<file path="src/rtl/snake_pkg.sv">
// snake_pkg: shared grid geometry, tile encoding and palette for the snake renderer
package snake_pkg;
    localparam int TILE_LOG2 = 4;
    localparam int GRID_W    = 40;
    localparam int GRID_H    = 30;
    localparam int GRID_N    = GRID_W * GRID_H;
    localparam int VIS_W     = 640;
    localparam int VIS_H     = 480;
    localparam int ADDR_W    = 11;

    localparam logic [11:0] COL_BG   = 12'h000;
    localparam logic [11:0] COL_BODY = 12'h0F0;
    localparam logic [11:0] COL_HEAD = 12'hFF0;
    localparam logic [11:0] COL_FOOD = 12'hF00;
    localparam logic [11:0] COL_EDGE = 12'h333;

    typedef enum logic [1:0] {
        TILE_EMPTY = 2'd0,
        TILE_BODY  = 2'd1,
        TILE_HEAD  = 2'd2,
        TILE_FOOD  = 2'd3
    } tile_t;

    typedef enum logic {
        ST_CLEAR = 1'b0,
        ST_IDLE  = 1'b1
    } state_t;

    // y*40 + x without a multiplier
    function automatic logic [ADDR_W-1:0] tile_addr(input logic [4:0] y, input logic [5:0] x);
        return ({6'd0, y} << 5) + ({6'd0, y} << 3) + {5'd0, x};
    endfunction
endpackage

</file>
<file path="src/rtl/tile_ram_dp.sv">
// tile_ram_dp: 1200x2 simple dual-port tile RAM, synchronous read returning old data on collision
module tile_ram_dp
    import snake_pkg::*;
(
    input  logic              clk,
    input  logic [ADDR_W-1:0] rd_addr,
    output logic [1:0]        rd_data,
    input  logic              wr_en,
    input  logic [ADDR_W-1:0] wr_addr,
    input  logic [1:0]        wr_data
);
    logic [1:0] mem_q [GRID_N];
    logic [1:0] rd_data_q;

    always_ff @(posedge clk) begin
        if (wr_en) mem_q[wr_addr] <= wr_data;
        rd_data_q <= mem_q[rd_addr];
    end

    assign rd_data = rd_data_q;
endmodule

</file>
<file path="src/rtl/snake_tile_renderer.sv">
// snake_tile_renderer: tile-grid playfield with a 2-cycle pixel pipeline and a clear-sweep FSM
module snake_tile_renderer
    import snake_pkg::*;
(
    input  logic        clk,
    input  logic        RSTN,
    input  logic [8:0]  row,
    input  logic [9:0]  col,
    input  logic        rdn,
    output logic [11:0] pixel_data,
    input  logic        wr_en,
    input  logic [5:0]  wr_x,
    input  logic [4:0]  wr_y,
    input  logic [1:0]  wr_type,
    output logic        wr_ready,
    input  logic        clr_req,
    output logic        clr_busy
);
    state_t            state_q, state_d;
    logic [ADDR_W-1:0] sweep_q, sweep_d;
    logic              clr_busy_q, clr_busy_d;
    logic              wr_ready_q, wr_ready_d;
    logic              s1_vis_q;
    logic [3:0]        s1_roff_q, s1_coff_q;
    logic [11:0]       pixel_data_q, pixel_data_d;
    logic              vis, wr_ok, on_edge, ram_wr_en;
    logic [ADDR_W-1:0] rd_addr, ram_wr_addr;
    logic [1:0]        rd_data, ram_wr_data;
    tile_t             s1_tile;

    // Off-screen coordinates read address 0 so they never alias into the grid
    always_comb begin
        vis     = !rdn && (row < 9'(VIS_H)) && (col < 10'(VIS_W));
        rd_addr = vis ? tile_addr(row[8:TILE_LOG2], col[9:TILE_LOG2]) : '0;
    end

    always_comb begin
        state_d    = state_q;
        sweep_d    = sweep_q;
        clr_busy_d = clr_busy_q;
        wr_ready_d = wr_ready_q;
        wr_ok      = 1'b0;
        if (clr_req) begin
            state_d    = ST_CLEAR;
            sweep_d    = '0;
            clr_busy_d = 1'b1;
            wr_ready_d = 1'b0;
        end else if (state_q == ST_CLEAR) begin
            sweep_d = sweep_q + 1'b1;
            if (sweep_q == ADDR_W'(GRID_N - 1)) begin
                state_d    = ST_IDLE;
                sweep_d    = '0;
                clr_busy_d = 1'b0;
                wr_ready_d = 1'b1;
            end
        end else begin
            wr_ok = wr_en && (wr_x < 6'(GRID_W)) && (wr_y < 5'(GRID_H));
        end
        ram_wr_en   = (state_q == ST_CLEAR) || wr_ok;
        ram_wr_addr = (state_q == ST_CLEAR) ? sweep_q : tile_addr(wr_y, wr_x);
        ram_wr_data = (state_q == ST_CLEAR) ? TILE_EMPTY : wr_type;
    end

    tile_ram_dp u_ram (
        .clk     (clk),
        .rd_addr (rd_addr),
        .rd_data (rd_data),
        .wr_en   (ram_wr_en),
        .wr_addr (ram_wr_addr),
        .wr_data (ram_wr_data)
    );

    always_comb begin
        s1_tile      = tile_t'(rd_data);
        on_edge      = (s1_roff_q == 4'h0) || (s1_roff_q == 4'hF) ||
                       (s1_coff_q == 4'h0) || (s1_coff_q == 4'hF);
        pixel_data_d = !s1_vis_q                ? 12'h000  :
                       (s1_tile == TILE_EMPTY)  ? COL_BG   :
                       on_edge                  ? COL_EDGE :
                       (s1_tile == TILE_BODY)   ? COL_BODY :
                       (s1_tile == TILE_HEAD)   ? COL_HEAD : COL_FOOD;
    end

    always_ff @(posedge clk or negedge RSTN) begin
        if (!RSTN) begin
            state_q      <= ST_CLEAR;
            sweep_q      <= '0;
            clr_busy_q   <= 1'b1;
            wr_ready_q   <= 1'b0;
            s1_vis_q     <= 1'b0;
            s1_roff_q    <= '0;
            s1_coff_q    <= '0;
            pixel_data_q <= '0;
        end else begin
            state_q      <= state_d;
            sweep_q      <= sweep_d;
            clr_busy_q   <= clr_busy_d;
            wr_ready_q   <= wr_ready_d;
            s1_vis_q     <= vis;
            s1_roff_q    <= row[TILE_LOG2-1:0];
            s1_coff_q    <= col[TILE_LOG2-1:0];
            pixel_data_q <= pixel_data_d;
        end
    end

    assign pixel_data = pixel_data_q;
    assign wr_ready   = wr_ready_q;
    assign clr_busy   = clr_busy_q;
endmodule

</file>
<file path="config.mk">
export PLATFORM = asap7
export DESIGN_NAME = snake_tile_renderer
export DESIGN_NICKNAME = d
export VERILOG_FILES = /design/src/rtl/snake_pkg.sv /design/src/rtl/tile_ram_dp.sv /design/src/rtl/snake_tile_renderer.sv
export SDC_FILE = /design/constraint.sdc
export NUM_CORES = 2
export LEC_CHECK = 0
export ABC_CLOCK_PERIOD_IN_PS = 417
export BUFFER_PORTS_ARGS = -buffer_cell BUFx4_ASAP7_75t_R
export CORE_UTILIZATION = 44
export CORNER = BC
export DETAILED_ROUTE_END_ITERATION = 10
export PLACE_DENSITY = 0.65
export SYNTH_ARGS = -nofsm -noshare
export SYNTH_HDL_FRONTEND = slang
export SYNTH_SLANG_ARGS = --single-unit
</file>
<file path="constraint.sdc">
# times in ps, capacitances in fF
create_clock -name clk -period 417 [get_ports clk]
set_clock_uncertainty 15 [all_clocks]
set_input_delay 20.85 -clock clk [delete_from_list [all_inputs] [get_ports clk]]
set_output_delay 20.85 -clock clk [all_outputs]
set_load 5 [all_outputs]
</file>
==> flow_summary.rst <==
.. list-table::
   :header-rows: 1

   * - Metric
     - Value
   * - Final hold viol count
     - 0
   * - Power density over the cells
     - 9934 nW/um^2
   * - Cell area after synthesis
     - 1804 um^2
   * - Top cells by instance count after synthesis
     - 2526 x OR3x1, 2490 x OAI21x1, 2402 x DFFHQNx1
   * - Routed wire length
     - 53.97 mm
   * - Wire length of the first global-routing pass
     - 75.77 mm
   * - Largest vdd supply drop
     - 4.690 mV
   * - Via count
     - 136500
   * - Post_cts resized
     - 0
   * - Finish-stage setup viols
     - 0
   * - Overall global routing resource usage
     - 14.25%
   * - Endpoint of the worst hold-timing path
     - u_ram.mem_q[906][1]$_DFFE_PP_
   * - Min-Delay Path Depth
     - 1
   * - Worst hold-check slack
     - 19.15 ps
   * - Share of flip-flops with an asynchronous set or reset
     - 1.152%
   * - Synthesized area divided by synthesized cell count
     - 0.1327 um^2
   * - Most numerous cell in the Yosys netlist
     - OR3x1
   * - Worst path setup slack after routing
     - 17.22 ps
   * - Number of max-capacitance violations reported
     - 0
   * - Maximum number of buffers from clock root to sink
     - 4
   * - Hold Path Origin
     - u_ram.mem_q[906][1]$_DFFE_PP_
   * - TritonCTS clock tree
     - built
   * - Type of the tightest min-delay check
     - register to register
   * - Number of global-route vias before repair
     - 113700
   * - Fin nets
     - 13370
   * - CTS H-tree depth
     - 4
   * - F_max
     - 2501 MHz
   * - DP HPWL
     - 36.92 mm
   * - FF+latch area
     - 711.0 um^2
   * - Initial core utilization
     - 44.25%
   * - Flip-flop and latch count after synthesis
     - 2430
   * - Number of warning messages in the yosys log
     - 1
   * - Clk pin slew, worst setup/hold paths
     - 19 ps
   * - Data required time of the worst path
     - 490 ps
   * - Static leakage power
     - 1370 nW
   * - Area delta synth->final
     - 6.027%
   * - Dominant synthesized flop cell
     - DFFHQNx1
   * - Worst EP arrival
     - 472 ps
   * - Number of nets with antenna violations after detailed routing
     - 0
   * - Place WS
     - -56.78 ps
   * - Post-synth cell types
     - 49
   * - Length in cells of the worst reg-to-reg path
     - 8
   * - Count of input and output buffers
     - 48
   * - Row cnt
     - 236
   * - Width of the die
     - 66.04 um
   * - Reg-to-reg endpoint
     - u_ram.mem_q[1160][1]$_DFFE_PP_
   * - Setup bufs post-CTS
     - 0
   * - Worst-skew pair later-pin latency
     - 106 ps
   * - Via count normalized by instance count
     - 9.653
   * - Violation count after the first detailed-routing iteration
     - 3381
   * - Total power consumption of the routed design
     - 0.01900 W
   * - Largest net degree at the start of global routing
     - 99
   * - Fraction of power consumed by sequential logic
     - 46.2%
   * - Final weighted congestion in routability-driven placement
     - 0.6113
   * - Net load switching power
     - 0.004399 W
   * - Final cell count without fillers
     - 14140
   * - Multi-input gate area in the final layout
     - 971.2 um^2
   * - GRT overflow
     - 0
   * - Top-Level Pins
     - 51
   * - Final sum of negative setup slack
     - 0 ps
   * - Gate power share
     - 8.5%
   * - CP Max Fanout
     - 34
   * - Post-layout min period
     - 399.8 ps
   * - Launching point of the worst reg2reg path
     - state_q$_DFF_PN0_
   * - Setup repair after global routing missed its margin
     - no
   * - Number of antenna diodes
     - 0
   * - Fraction of power spent switching nets
     - 23.15%
   * - Placeable core region
     - 4077 um^2
   * - Worst-margin pin slew
     - 248.0 ps
   * - R2R setup slack
     - 17 ps
   * - Residual DRC
     - 0
   * - Root buffer cell
     - BUFx16f
   * - Filler Cells Inserted
     - 19460
   * - Result of the run
     - completed
   * - Height of the die
     - 66.04 um
   * - Number of hold buffers added after cts
     - 139
   * - Cell count after synthesis
     - 13600
   * - Dpl cells
     - 13760
   * - Yosys top cell by area
     - DFFHQNx1
   * - CP Launch Type
     - register
   * - Leading post-synthesis cells by cell area
     - DFFHQNx1 39%, OAI21x1 16%, OR3x1 12%
   * - Sequential fraction of the synthesis area
     - 39.41%
   * - Number of buffers inserted during clock tree synthesis
     - 137
   * - Path type of the worst setup path
     - register to register
   * - Fraction of power consumed by the clock network
     - 45.2%
   * - Relative slew slack
     - 22.51%
   * - Internal power
     - 0.01460 W
   * - Slew Viols, Final
     - 0
   * - Full die area
     - 4361 um^2
   * - Proportion of layout cells with a drive suffix above 1
     - 21.37%
   * - Num Clock Sinks
     - 2430
   * - Tcrit/Tclk final
     - 95.87%
   * - Routed length per placed instance
     - 3.818 um
   * - Crit path capture type
     - register
   * - Top-area cell type share of the netlist area
     - 38.82%
   * - Length of the first detailed-routing pass in iterations
     - 6
## per-stage QoR
step | instance area, um^2 | utilization, %
after detailed placement | 1827 | 44.80
final | 1913 | 46.92
after floorplan | 1805 | -
after global placement | 1827 | 44.80
after global routing | 1913 | 46.92
after CTS | 1913 | 46.92
## routing by layer
| layer | wire length [um] | track usage [%] | up-vias |
|---|---|---|---|
| M3 | 25640 | 28.42 | 9971 |
| M5 | 1208 | 2.023 | 14 |
| M7 | 0 | 0 | - |
| M6 | 14 | 0 | 0 |
| M2 | 19430 | 34.56 | 77810 |
| M1 | - | - | 47910 |
| M4 | 7686 | 4.539 | 741 |
## worst max path at each step
| stage | startpoint | end |
|---|---|---|
| final | state_q$_DFF_PN0_ | u_ram.mem_q[1160][1]$_DFFE_PP_ |
| after global routing | state_q$_DFF_PN0_ | u_ram.mem_q[1128][0]$_DFFE_PP_ |
| after CTS | state_q$_DFF_PN0_ | u_ram.mem_q[655][1]$_DFFE_PP_ |
| after detailed placement | row[6] | u_ram.rd_data[1]$_DFF_P_ |
| after global placement | row[6] | u_ram.rd_data[1]$_DFF_P_ |
| after floorplan | wr_y[2] | u_ram.mem_q[304][1]$_DFFE_PP_ |
## critical path, cell delays in order, from the launching register on
cell         delay (ps)
DFFASRHQNx1          43
INVx1                35
BUFx3                33
OA21x2               21
OR3x1                35
OR2x4                45
BUFx6f               38
OR3x1                38
OAI21x1               6
## final cells by class
cell class / count / share of cell area [%]
inverter: 164 / 0.3818
timing repair buffer: 1159 / 6.554
clock inverter: 40 / 0.2660
sequential: 2430 / 37.17
multi-input combinational: 9403 / 50.77
tie: 30 / 0.06859
tap: 710 / 1.082
clock buffer: 200 / 3.709
## power groups by stage
stage	Sequential (W)	Combinational, W	Clock [W]
floorplan	0.00910	0.00110	0
global placement	0.00911	0.00156	0
detailed placement	0.00911	0.00156	0
CTS	0.00880	0.00159	0.00857
global route	0.00878	0.00165	0.00883
finish	0.00879	0.00162	0.00859
## cells by family (layout without fill, tap and decap cells)
family	after synthesis	in the layout	share of synthesized area, %
AOI/OAI and AO/OA	4679	4679	30.44
xor gates and xnor gates	22	22	0.1956
adders and majority gates	7	7	0.06707
buffers and inverters	1765	1563	6.974
DFF	2430	2430	39.41
other	2	30	0.004849
and+or+nand+nor	4695	4695	22.90
## cells in the final DEF (no fill, tap or decap), types with 25 or more instances in the layout
cell / count
BUFx24: 139
NOR2x1: 1245
OR3x1: 2526
OAI21x1: 2490
OA31x2: 25
AOI211x1: 58
OR2x4: 32
OA211x2: 403
BUFx4: 46
AO32x1: 161
AO21x1: 637
OR2x2: 101
AO22x1: 175
NAND2x1: 102
AO221x1: 174
NAND2x2: 43
OR4x1: 64
OA222x2: 73
OA21x2: 282
DFFASRHQNx1: 28
BUFx3: 571
DFFHQNx1: 2402
OA22x2: 81
AOI22x1: 27
BUFx6f: 396
AND2x2: 359
AND4x1: 30
TIEHIx1: 28
AND3x1: 168
BUFx2: 153
AOI21x1: 25
INVx1: 162
## sequential cells by signal, indices dropped and copies added, names as in the netlist
signal	cells
sweep_q	11
s1_vis_q	1
s1_roff_q	4
u_ram.mem_q	2400
state_q	1
clr_busy	1
pixel_data	5
wr_ready	1
s1_coff_q	4
u_ram.rd_data	2
(Power assumes the default switching activity.)
